===== src/rtl/pipeline_exec_ctrl.sv =====
// Execution controller for the five-stage pipeline: turns debug-unit run/step/stop
// commands and HALT detection into stage enables, drains on HALT, counts active cycles.
module pipeline_exec_ctrl #(
  parameter int NB_CYCLES = 32,
  parameter int N_DRAIN   = 3,
  parameter int NB_STATE  = 3
) (
  input  logic                 clock_i,
  input  logic                 reset_i,
  input  logic                 run_cmd_i,
  input  logic                 step_cmd_i,
  input  logic                 stop_cmd_i,
  input  logic                 halt_detected_i,
  input  logic                 load_stall_i,
  output logic                 enable_pc_o,
  output logic                 enable_if_id_o,
  output logic                 enable_pipe_o,
  output logic                 busy_o,
  output logic                 program_end_o,
  output logic [NB_CYCLES-1:0] cycle_count_o,
  output logic [NB_STATE-1:0]  state_o
);

  localparam int NB_DRAIN = (N_DRAIN > 1) ? $clog2(N_DRAIN) : 1;

  // Commands are single-cycle pulses with no handshake: a pulse is either
  // accepted by the current state at the rising edge or silently dropped.
  typedef enum logic [2:0] {
    ST_IDLE  = 3'd0,
    ST_RUN   = 3'd1,
    ST_PAUSE = 3'd2,
    ST_STEP  = 3'd3,
    ST_DRAIN = 3'd4,
    ST_DONE  = 3'd5
  } state_t;

  state_t               state_q, state_d;
  logic [NB_DRAIN-1:0]  drain_cnt_q, drain_cnt_d;
  logic [NB_CYCLES-1:0] cycle_cnt_q;
  logic                 front_en;

  always_ff @(posedge clock_i) begin
    if (!reset_i) begin
      state_q     <= ST_IDLE;
      drain_cnt_q <= '0;
      cycle_cnt_q <= '0;
    end else begin
      state_q     <= state_d;
      drain_cnt_q <= drain_cnt_d;
      if (enable_pipe_o && (cycle_cnt_q != {NB_CYCLES{1'b1}}))
        cycle_cnt_q <= cycle_cnt_q + {{(NB_CYCLES-1){1'b0}}, 1'b1};
    end
  end

  always_comb begin
    state_d       = state_q;
    drain_cnt_d   = drain_cnt_q;
    front_en      = 1'b0;
    enable_pipe_o = 1'b0;
    busy_o        = 1'b0;
    program_end_o = 1'b0;
    case (state_q)
      ST_IDLE, ST_PAUSE: begin
        if (run_cmd_i)       state_d = ST_RUN;
        else if (step_cmd_i) state_d = ST_STEP;
      end
      ST_RUN, ST_STEP: begin
        busy_o        = 1'b1;
        enable_pipe_o = 1'b1;
        // HALT in ID freezes fetch in the same cycle it is seen.
        front_en      = !(load_stall_i || halt_detected_i);
        if (halt_detected_i) begin
          state_d     = ST_DRAIN;
          drain_cnt_d = NB_DRAIN'(N_DRAIN - 1);
        end else if (state_q == ST_STEP) begin
          state_d = ST_PAUSE;
        end else if (stop_cmd_i) begin
          state_d = ST_PAUSE;
        end
      end
      ST_DRAIN: begin
        busy_o        = 1'b1;
        enable_pipe_o = 1'b1;
        if (drain_cnt_q == '0) state_d = ST_DONE;
        else                   drain_cnt_d = drain_cnt_q - NB_DRAIN'(1);
      end
      ST_DONE: begin
        program_end_o = 1'b1;
      end
      default: begin
        state_d     = ST_IDLE;
        drain_cnt_d = '0;
      end
    endcase
  end

  assign enable_pc_o    = front_en;
  assign enable_if_id_o = front_en;
  assign cycle_count_o  = cycle_cnt_q;
  assign state_o        = NB_STATE'(state_q);

endmodule


===== config.mk =====
export PLATFORM = ihp-sg13g2
export DESIGN_NAME = pipeline_exec_ctrl
export DESIGN_NICKNAME = d
export VERILOG_FILES = /design/src/rtl/pipeline_exec_ctrl.sv
export SDC_FILE = /design/constraint.sdc
export NUM_CORES = 1
export LEC_CHECK = 0
export BUFFER_PORTS_ARGS = -buffer_cell sg13g2_buf_4
export CAP_MARGIN = 15
export CORE_ASPECT_RATIO = 1.4
export CORE_MARGIN = 24
export CORE_UTILIZATION = 50
export CTS_BUF_LIST = sg13g2_buf_16
export CTS_CLUSTER_SIZE = 4
export DETAILED_ROUTE_END_ITERATION = 6
export GPL_TIMING_DRIVEN = 1
export PLACE_DENSITY = 0.77
export SLEW_MARGIN = 10
export SYNTH_ARGS = -nofsm -noshare
export SYNTH_HDL_FRONTEND = slang
export SYNTH_SLANG_ARGS = --single-unit

===== constraint.sdc =====
create_clock -name clock_i -period 1.27 [get_ports clock_i]
set_input_delay 0.254 -clock clock_i [delete_from_list [all_inputs] [get_ports clock_i]]
set_output_delay 0.254 -clock clock_i [all_outputs]
set_load 0.005 [all_outputs]

# Word level (Yosys, flattened, before mapping)
# Index checks and enable logic that the tools add are counted.
word_totals:
  ff_bits: 37
  inputBits: 7
  out_inout_bits: 40
op_classes:
  addsub: 2
  eq_ne: 11
  n_mux: 13
  n_bitwise: 2
  n_reduce_logical: 11
ops:
  columns: ["op", "n"]
  rows:
  - ["$add 32x1->32 const B", 1]
  - ["$ne 32x32->1 const B", 1]
  - ["$mux 3", 6]
  - ["$pmux 3 s4", 1]
  - ["$eq 3x2->1 const B", 2]
  - ["$eq 3x3->1 const B", 2]
  - ["$ne 2x2->1 const B", 3]
  - ["$pmux 2 s3", 1]
  - ["$reduce_or 3->1", 2]
  - ["$mux 2", 2]
  - ["$ne 4x4->1 const B", 1]
  - ["$reduce_and 4->1", 1]
  - ["$reduce_or 2->1", 2]
  - ["$eq 3x1->1 const B", 1]
  - ["$logic_not 3->1", 1]
  - ["$mux 1", 3]
  - ["$ne 3x3->1 const B", 1]
  - ["$reduce_and 3->1", 1]
  - ["$logic_not 2->1", 1]
  - ["$not 1->1", 2]
  - ["$sub 2x1->2 const B", 1]
  - ["$logic_and 1x1->1", 1]
  - ["$logic_not 1->1", 1]
  - ["$logic_or 1x1->1", 1]

# Depth between registers and ports, before layout
# Gate-level depths: netlist of run 1.
depth:
  ltp_word: 4
  mapped_depth: 8
  depth_no_buf: 6

# Least setup slack after synthesis of run 1
# Ideal clock, no wire load.
synth_path:
  path_type: "reg2reg"
  start: "reg cycle_cnt_q[15] (netlist: cycle_count_o[15])"
  end: "reg cycle_cnt_q[28] (netlist: cycle_count_o[28])"
  setup_ns: 0.122
  t_arrival_ns: 1.291
  path_slack_ns: -0.143
  path_stages_with_launch: 7
  n_path_buf: 1
  path_cell_list: "dfrbpq_1 > nand4_1 > nor4_2 > nand4_1 > buf_4 > nor3_2 > mux2_1"
synth_via:
  elab_chain_cells: 2
  word_cells_on_any_way: 3
  cone_classes: "1 x add/sub; 1 x eq/ne; 1 x reduce/logical"
synth_rtl:
  columns: ["element", "line", "text"]
  rows:
  - ["start: declaration", "39", "logic [NB_CYCLES-1:0] cycle_cnt_q;"]
  - ["start signal: assignment", "51", "cycle_cnt_q <= cycle_cnt_q + {{(NB_CYCLES-1){1'b0}}, 1'b1};"]
  - ["branches (longest 2 deep; another with $add 32x1->32)", null, null]
# Parallel ways; which one is timed is not known.
# A chain may end at the register's enable or synchronous reset.

# Worst setup path in the final report of run 1
layout_path:
  start: "reg cycle_cnt_q[16] (netlist: cycle_count_o[16])"
  end: "reg cycle_cnt_q[14] (netlist: cycle_count_o[14])"
layout_via:
  elab_chain_cells: 2
layout_rtl:
  columns: ["element", "line", "text"]
  rows:
  - ["$ne 32x32->1", "50", "if (enable_pipe_o && (cycle_cnt_q != {NB_CYCLES{1'b1}}))"]
  - ["$logic_and 1x1->1", "50", null]
# Every way passes these cells.

==> results of run 1 <==
Yosys cell counts (all sizes together), types with 3 or more instances:
library cell   n  area share
dfrbpq        37        0.46
nor2          23       0.042
a21oi         22       0.051
and2          19       0.044
nand3         19       0.044
inv           17       0.025
nor3          15       0.036
o21ai         15       0.035
buf           14       0.034
mux2          12       0.055
nand2         11       0.020
a21o           9       0.029
nand4          9       0.025
nand2b         7       0.016
and4           4       0.015
a221oi         3       0.011
nand3b         3      0.0097
nor2b          3      0.0069
nor4           3       0.011
what timing repair did:
item	CTS	global route
pin swaps	12	26
endpoints found under the setup margin	10	32
endpoints found under the hold margin	0	0
cloned	0	0
gates resized for setup	5	29
setup buffers	9	12
cell type report:
| type | instances | area, µm² | area share |
|---|---|---|---|
| clock buffers | 9 | 408.2 | 0.06877 |
| clock inverters | 7 | 38.10 | 0.006418 |
| inverters | 17 | 97.98 | 0.01650 |
| multi-input cells | 186 | 1978 | 0.3331 |
| flip-flops and latches | 37 | 1825 | 0.3075 |
| tie cells | 37 | 268.5 | 0.04523 |
| repair buffers | 124 | 1321 | 0.2225 |
power by group:
| part | switching (µW) | internal [µW] | total, µW |
|---|---|---|---|
| sequential | 11.9 | 1620 | 1630 |
| clock | 410 | 1040 | 1450 |
| combinational | 130 | 110 | 240 |
| total | 552 | 2780 | 3330 |
cells by family after synthesis:
kind of cell / Yosys count
buffers and inverters: 31
AND/OR/NAND/NOR: 124
XOR/XNOR: 1
multiplexers: 12
other: 1
flip-flops: 37
AO/OA/AOI/OAI: 49
metal layers:
| metal | GRT usage | routed length [µm] |
|---|---|---|
| Metal5 | 0 | 0 |
| Metal4 | 0 | 424 |
| Metal3 | 0.08927 | 3539 |
| Metal2 | 0.1909 | 5012 |
per-stage QoR:
step                      power, µW    util
after floorplan                1769       -
after global placement         1873  0.6793
after detailed placement       1877  0.6793
after CTS                      3340  0.7510
after global routing           3427  0.7768
final                          3327  0.7768
final timing paths:
path,startpoint,end,depth (start not counted)
setup reg to reg,cycle_count_o[16],cycle_count_o[14],7
hold reg to reg,cycle_count_o[5],cycle_count_o[5],3
setup / recovery,cycle_count_o[16],cycle_count_o[14],7
hold / removal,reset_i,state_o[2],2
registers in the layout, summed over array words and instances (netlist names):
name / flops
state_o: 3
drain_cnt_q: 2
cycle_count_o: 32
==> results_dict.tcl, run 1 <==
set metrics [dict create \
    status "finished, violations left" \
    violations "negative setup slack" \
    final_cell_mix "buf_1, buf_4, tiehi, dfrbpq_1, inv_1" \
    place_area_um2 5191 \
    clkTransAtPathRegs_ps 20 \
    critPathTopFamily "simple AND/OR/NAND/NOR gates" \
    die_area_um2 18830 \
    nWellTaps 0 \
    cts_root_buffer "buf_16" \
    synthCells 255 \
    tns_ps -16.83 \
    worst_ep_required_time_ps 1310 \
    synth-compound-area-share 0.1252 \
    die_w_um 123.0 \
    hold_path.class "input port to flip-flop" \
    grt.overflow.total 0 \
    synth_comb_area_leader "simple AND/OR/NAND/NOR gates" \
    final_nets 419 \
    gp_congestion 0.5229 \
    antenna_left 0 \
    critPathSlowestCell "nand4_1" \
    grt_pass1_wl_um 14150 \
    ir_drop_mv 22.74 \
    ys_seq_elements 37 \
    die_h_um 153.0 \
    dp_cells 382 \
    min_period_ps 1280 \
    worstMarginPinSlew_ps 258.7 \
    max_freq_ghz 0.7812 \
    drv_fanout 0 \
    clock_path_buffers 2 \
    fill_cells 318 \
    pre_cts_ws_ps -54.37 \
    via_per_inst 5.379 \
    drc 0 \
    wl_per_cell_um 21.53 \
    cts_tree "done" \
    setup_viol 2 \
    place_hpwl_um 6737 \
    avgSynthCellArea_um2 15.45 \
    wirelength_um 8977 \
    max_cap_violations 0 \
    drt-pass1-iter-count 4 \
    design_area_um2 5937 \
    drv_slew 0 \
    period_share 1.008 \
    crit_fanout 8 \
    cts_max_level 3 \
    finalClockSkew_ps 4.286 \
    critPathLaunchType "flip-flop" \
    row_count 27 \
    clock_latency_ps 160 \
    synth_cell_types 33 \
    synthXorXnorAreaFrac 0.003683 \
    grt_pass1_vias 2192 \
    cts_hold_buf 0 \
    rsz0062_at_grt "yes" \
    ys.warnings.count 1 \
    path_cells "nand4_1, nor4_2, buf_2, a221oi_1, buf_4, nand3_1, mux2_1" \
    numCtsBuffers 9 \
    synth-simple-area-share 0.2951 \
    hold_violations 0 \
    initial_utilization 0.5157 \
    antenna_cells 0 \
    hold-worst-slack_ps 274.5 \
    syn-cell-area_um2 3941 \
    path_buf_inv 2 \
    r2r_slack_ps -10 \
    ys.flop_type "dfrbpq_1" \
    grt_start_max_net_pins 9 \
    critPathMaxStageDelay_ps 190 \
    antenna_found_initial 0 \
    critPathKind "flip-flop to flip-flop" \
    cts.sinks 37 \
    io_pins 47 \
    powerDensity_nw_per_um2 560.5 \
    setup_ws_ps -10.16 \
    p_leak_uw 0.1557 \
    core_area_um2 7642 \
    drtIter0Drc 153 \
    portBuffers 46 \
    critPathCaptureType "flip-flop" \
    final_common_cell "buf_1" \
    relSlewSlack 0.8968 \
    final-instance-count-excl-fill 417 \
    drive_above_1_share 0.2374 \
    worstPathArrival_ps 1320 \
    synth_seq_area_share 0.4599 \
    vias 2243 \
    synth_mux_area_frac 0.05525 \
    area_growth_pct 50.64 \
    grt_usage 0.06685 \
]
(Power assumes the default switching activity.)
==> run 2: changes to the inputs <==
==> constraint.sdc (replaced) <==
create_clock -name clock_i -period 1.27 [get_ports clock_i]
set_input_delay 0.0635 -clock clock_i [delete_from_list [all_inputs] [get_ports clock_i]]
set_output_delay 0.0635 -clock clock_i [all_outputs]
set_load 0.005 [all_outputs]
==> run 2 against run 1 <==
  * The flow still finishes with violations (negative setup slack)
  * Non-clock buffer count is 9 lower
  * Core utilization down 1.1 points
  * Routed wire length decreased by 2.4%
  * Setup slack better by 6.0 ps
  * Sequential power is essentially flat
  * Critical path depth did not move
  * Design area fell by 1.4%
  * Via count fell by 0.18%
  * Combinational power is 3% lower
  * Clock power hardly changed
  * Critical endpoint is now cycle_count_o[28]
  * Largest cell class unchanged
==> results_dict.tcl, run 2 (synthesis gave the netlist of run 1 again) <==
set metrics [dict create \
    violations "negative setup slack" \
    path_cells "nand4_1, nor4_2, nand4_1, buf_4, buf_2, nor3_2, mux2_1" \
    max_cap_violations 0 \
    area_growth_pct 48.57 \
    critPathSlowestCell "nor4_2" \
    ir_drop_mv 5.543 \
    path_buf_inv 2 \
    setup_viol 1 \
    drt-pass1-iter-count 5 \
    cts_tree "done" \
    hold-worst-slack_ps 102.9 \
    initial_utilization 0.5157 \
    worst_ep_required_time_ps 1310 \
    max_freq_ghz 0.7848 \
    critPathKind "flip-flop to flip-flop" \
    wirelength_um 8764 \
    nWellTaps 0 \
    cts.sinks 37 \
    period_share 1.003 \
    vias 2239 \
    setup_ws_ps -4.194 \
    relSlewSlack 0.9139 \
    grt_pass1_vias 2175 \
    critPathMaxStageDelay_ps 190 \
    cts_max_level 3 \
    grt_pass1_wl_um 13870 \
    portBuffers 46 \
    antenna_cells 0 \
    hold_violations 0 \
    row_count 27 \
    gp_congestion 0.5123 \
    drc 0 \
    worstMarginPinSlew_ps 215.9 \
    clock_path_buffers 2 \
    status "finished, violations left" \
    die_h_um 153.0 \
    dp_cells 383 \
    largest_reg_flops 32 \
    drtIter0Drc 162 \
    final_common_cell "buf_1" \
    drv_slew 0 \
    p_leak_uw 0.1551 \
    antenna_found_initial 0 \
    core_area_um2 7642 \
    final-instance-count-excl-fill 408 \
    via_per_inst 5.488 \
    cpMostUsedCell "nand4_1" \
    die_area_um2 18830 \
    power_uw 3318 \
    drv_fanout 0 \
    tns_ps -4.194 \
    finalClockSkew_ps 3.302 \
    final_cell_mix "buf_1, buf_4, tiehi, dfrbpq_1, inv_1" \
    place_hpwl_um 6816 \
    min_period_ps 1274 \
    numCtsBuffers 9 \
    worstPathArrival_ps 1320 \
    hold_path.class "input port to flip-flop" \
    wl_per_cell_um 21.48 \
    cts_root_buffer "buf_16" \
    powerDensity_nw_per_um2 566.6 \
    io_pins 47 \
    grt_start_max_net_pins 9 \
    grt_usage 0.06488 \
    clock_latency_ps 160 \
    drive_above_1_share 0.2377 \
    clkTransAtPathRegs_ps 20 \
    pre_cts_ws_ps -51.00 \
    antenna_left 0 \
    critPathCaptureType "flip-flop" \
    die_w_um 123.0 \
    critPathLaunchType "flip-flop" \
    rsz0062_at_grt "yes" \
    final_nets 410 \
    crit_fanout 8 \
    grt.overflow.total 0 \
    critPathTopFamily "simple AND/OR/NAND/NOR gates" \
]
## run 2: layout make-up
type	count	area (µm²)
Tie cell	37	268.5
Clock inverter	7	38.10
Clock buffer	9	408.2
Inverter	17	97.98
Fill cell	352	1787
Multi-Input combinational cell	186	1954
Timing Repair Buffer	115	1263
Sequential cell	37	1825
## run 2: final timing paths
check,to,cells after the start,from,slack [ps]
max,cycle_count_o[28],7,cycle_count_o[16],-4
min,cycle_count_o[29],3,reset_i,100
max reg2reg,cycle_count_o[28],7,cycle_count_o[16],-4
min reg2reg,cycle_count_o[3],2,cycle_count_o[3],330
## run 2: report_power, final
part | total [µW] | internal, µW | switching (µW)
sequential | 1630 | 1620 | 13.5
clock | 1450 | 1040 | 405
combinational | 234 | 108 | 125
## run 2: timing repair
action / 4_1_cts / 5_1_grt
pin swaps: 4 / 23
setup endpoints to repair: 15 / 32
gates resized for setup: 7 / 22
hold endpoints to repair: 0 / 0
setup buffers: 8 / 1
hold buffers: 0 / 0
## run 2: worst register-to-register path: stages, from the launching register on
cell	delay (ps)
dfrbpq_2	180
nand4_1	170
nor4_2	190
nand4_1	150
buf_4	140
buf_2	90
nor3_2	80
mux2_1	170
## run 2: layer usage
layer | vias to the layer above | global-route usage | share of wire | wire length (µm)
Metal3 | 51 | 0.08760 | 0.38 | 3331
Metal2 | 994 | 0.1838 | 0.59 | 5208
Metal4 | 0 | 0.0002451 | 0.026 | 224
Metal1 | 1194 | - | - | -
Metal5 | - | 0 | 0 | 0
## run 2: metrics by stage
step	cell area, µm²	utilization
floorplan	4211	-
global placement	5207	0.6814
detailed placement	5207	0.6814
CTS	5761	0.7538
global route	5855	0.7661
finish	5855	0.7661
==> run 3: changes to the inputs <==
==> constraint.sdc (replaced) <==
create_clock -name clock_i -period 1.27 [get_ports clock_i]
set_input_delay 0.1905 -clock clock_i [delete_from_list [all_inputs] [get_ports clock_i]]
set_output_delay 0.1905 -clock clock_i [all_outputs]
set_load 0.005 [all_outputs]
==> run 3 against run 2 <==
  * The flow now finishes without violations
  * Clock skew rose by 0.98 ps
  * Final cell count is 0.49% higher
  * Sequential share of layout area decreased by 0.30 points
  * Critical path depth stayed put
  * Critical path type unchanged
==> results_dict.tcl, run 3 (synthesis gave the netlist of run 1 again) <==
set metrics [dict create \
    final_cell_mix "buf_1, buf_4, tiehi, dfrbpq_1, inv_1" \
    clock_path_buffers 2 \
    antenna_found_initial 0 \
    min_period_ps 1255 \
    via_per_inst 5.439 \
    path_cells "nand4_1, nor4_2, nand4_1, buf_4, buf_8, or3_1, a21oi_1" \
    critPathSlowestCell "nor4_2" \
    critPathLaunchType "flip-flop" \
    die_area_um2 18830 \
    row_count 27 \
    place_area_um2 5209 \
    vias 2230 \
    wl_metal3_um 3484 \
    cts_max_level 3 \
    status "finished, final reports clean" \
    utilization 0.7735 \
    routed-wl-metal4_um 276 \
    worstPathArrival_ps 1290 \
    cts_hold_buf 0 \
    setup_ws_ps 15.35 \
    grt_pass1_vias 2174 \
    core_area_um2 7642 \
    drtIter0Drc 119 \
    hold_violations 0 \
    final_nets 412 \
    antenna_left 0 \
    grt_start_max_net_pins 9 \
    ir_drop_mv 3.577 \
    die_w_um 123.0 \
    critPathCaptureType "flip-flop" \
    cpMostUsedCell "nand4_1" \
    hold_path.class "input port to flip-flop" \
    design_area_um2 5911 \
    grt_usage 0.06504 \
    gp_congestion 0.5122 \
    wirelength_um 8833 \
    worst_ep_required_time_ps 1310 \
    metal2_length_um 5072 \
    wl_per_cell_um 21.54 \
    setup_viol 0 \
    critPathKind "flip-flop to flip-flop" \
    critPathMaxStageDelay_ps 210 \
    cts_tree "done" \
    io_pins 47 \
    powerDensity_nw_per_um2 561.5 \
    drt-pass1-iter-count 4 \
    worstMarginPinSlew_ps 220.2 \
    antenna_cells 0 \
    nWellTaps 0 \
    clock_latency_ps 160 \
    final_common_cell "buf_1" \
    power_uw 3319 \
    numCtsBuffers 9 \
    pre_cts_ws_ps -47.91 \
    grt_pass1_wl_um 14000 \
    max_cap_violations 0 \
    period_share 0.9879 \
    portBuffers 46 \
    rsz0062_at_grt "yes" \
    initial_utilization 0.5157 \
    drv_fanout 0 \
    relSlewSlack 0.9122 \
    largest_reg_flops 32 \
    cts_root_buffer "buf_16" \
    p_leak_uw 0.1539 \
    drc 0 \
    drv_slew 0 \
    die_h_um 153.0 \
    finalClockSkew_ps 4.285 \
    area_growth_pct 50.00 \
    cts.sinks 37 \
    grt.overflow.total 0 \
    crit_fanout 8 \
    max_freq_ghz 0.7970 \
    drive_above_1_share 0.2415 \
    place_hpwl_um 6825 \
    clkTransAtPathRegs_ps 20 \
    hold-worst-slack_ps 218.6 \
]
run 3: metrics by stage:
stage,instances,TNS [ps]
finish,410,0
global route,410,-543.9
CTS,404,-15.12
detailed placement,383,-215.1
global placement,383,-165.7
floorplan,291,-36.86
run 3: worst max-delay path: cells and delay by family, from the launching register on:
family,cells,cell delay [ps]
compound gates,1,70
simple gates,4,640
flops,1,180
buf+inv,2,240
run 3: report_power, final:
group	total (µW)	internal, µW	switching, µW
combinational	233	109	124
clock	1450	1040	408
sequential	1630	1620	13.1
total	3320	2770	545
run 3: path summary, 6_finish.rpt:
| path | start | endpoint | slack (ps) | depth (start not counted) |
|---|---|---|---|---|
| worst max-delay path | cycle_count_o[13] | cycle_count_o[23] | 20 | 7 |
| worst min-delay path | reset_i | cycle_count_o[29] | 220 | 3 |
| worst max register to register | cycle_count_o[13] | cycle_count_o[23] | 20 | 7 |
| worst min register to register | cycle_count_o[3] | cycle_count_o[3] | 310 | 2 |
run 3: final cells by class:
cell class,instances,area [µm²]
inverters,17,97.98
multi-input cells,186,1969
repair buffers,117,1305
tie cells,37,268.5
clock inverters,7,38.10
clock buffers,9,408.2
flip-flops and latches,37,1825
fillers,335,1731
run 3: per-layer routing:
| layer | share of wire | vias to the layer above | GRT usage |
|---|---|---|---|
| Metal1 | - | 1197 | - |
| Metal2 | 0.57 | 982 | 0.1865 |
| Metal3 | 0.39 | 51 | 0.08630 |
| Metal4 | 0.031 | 0 | 0 |
| Metal5 | 0 | - | 0 |
run 3: repair_timing:
action,CTS,global route
pin swaps,7,25
setup endpoints to repair,10,30
hold endpoints to repair,0,0
resized for setup,7,24
setup buffers,5,6
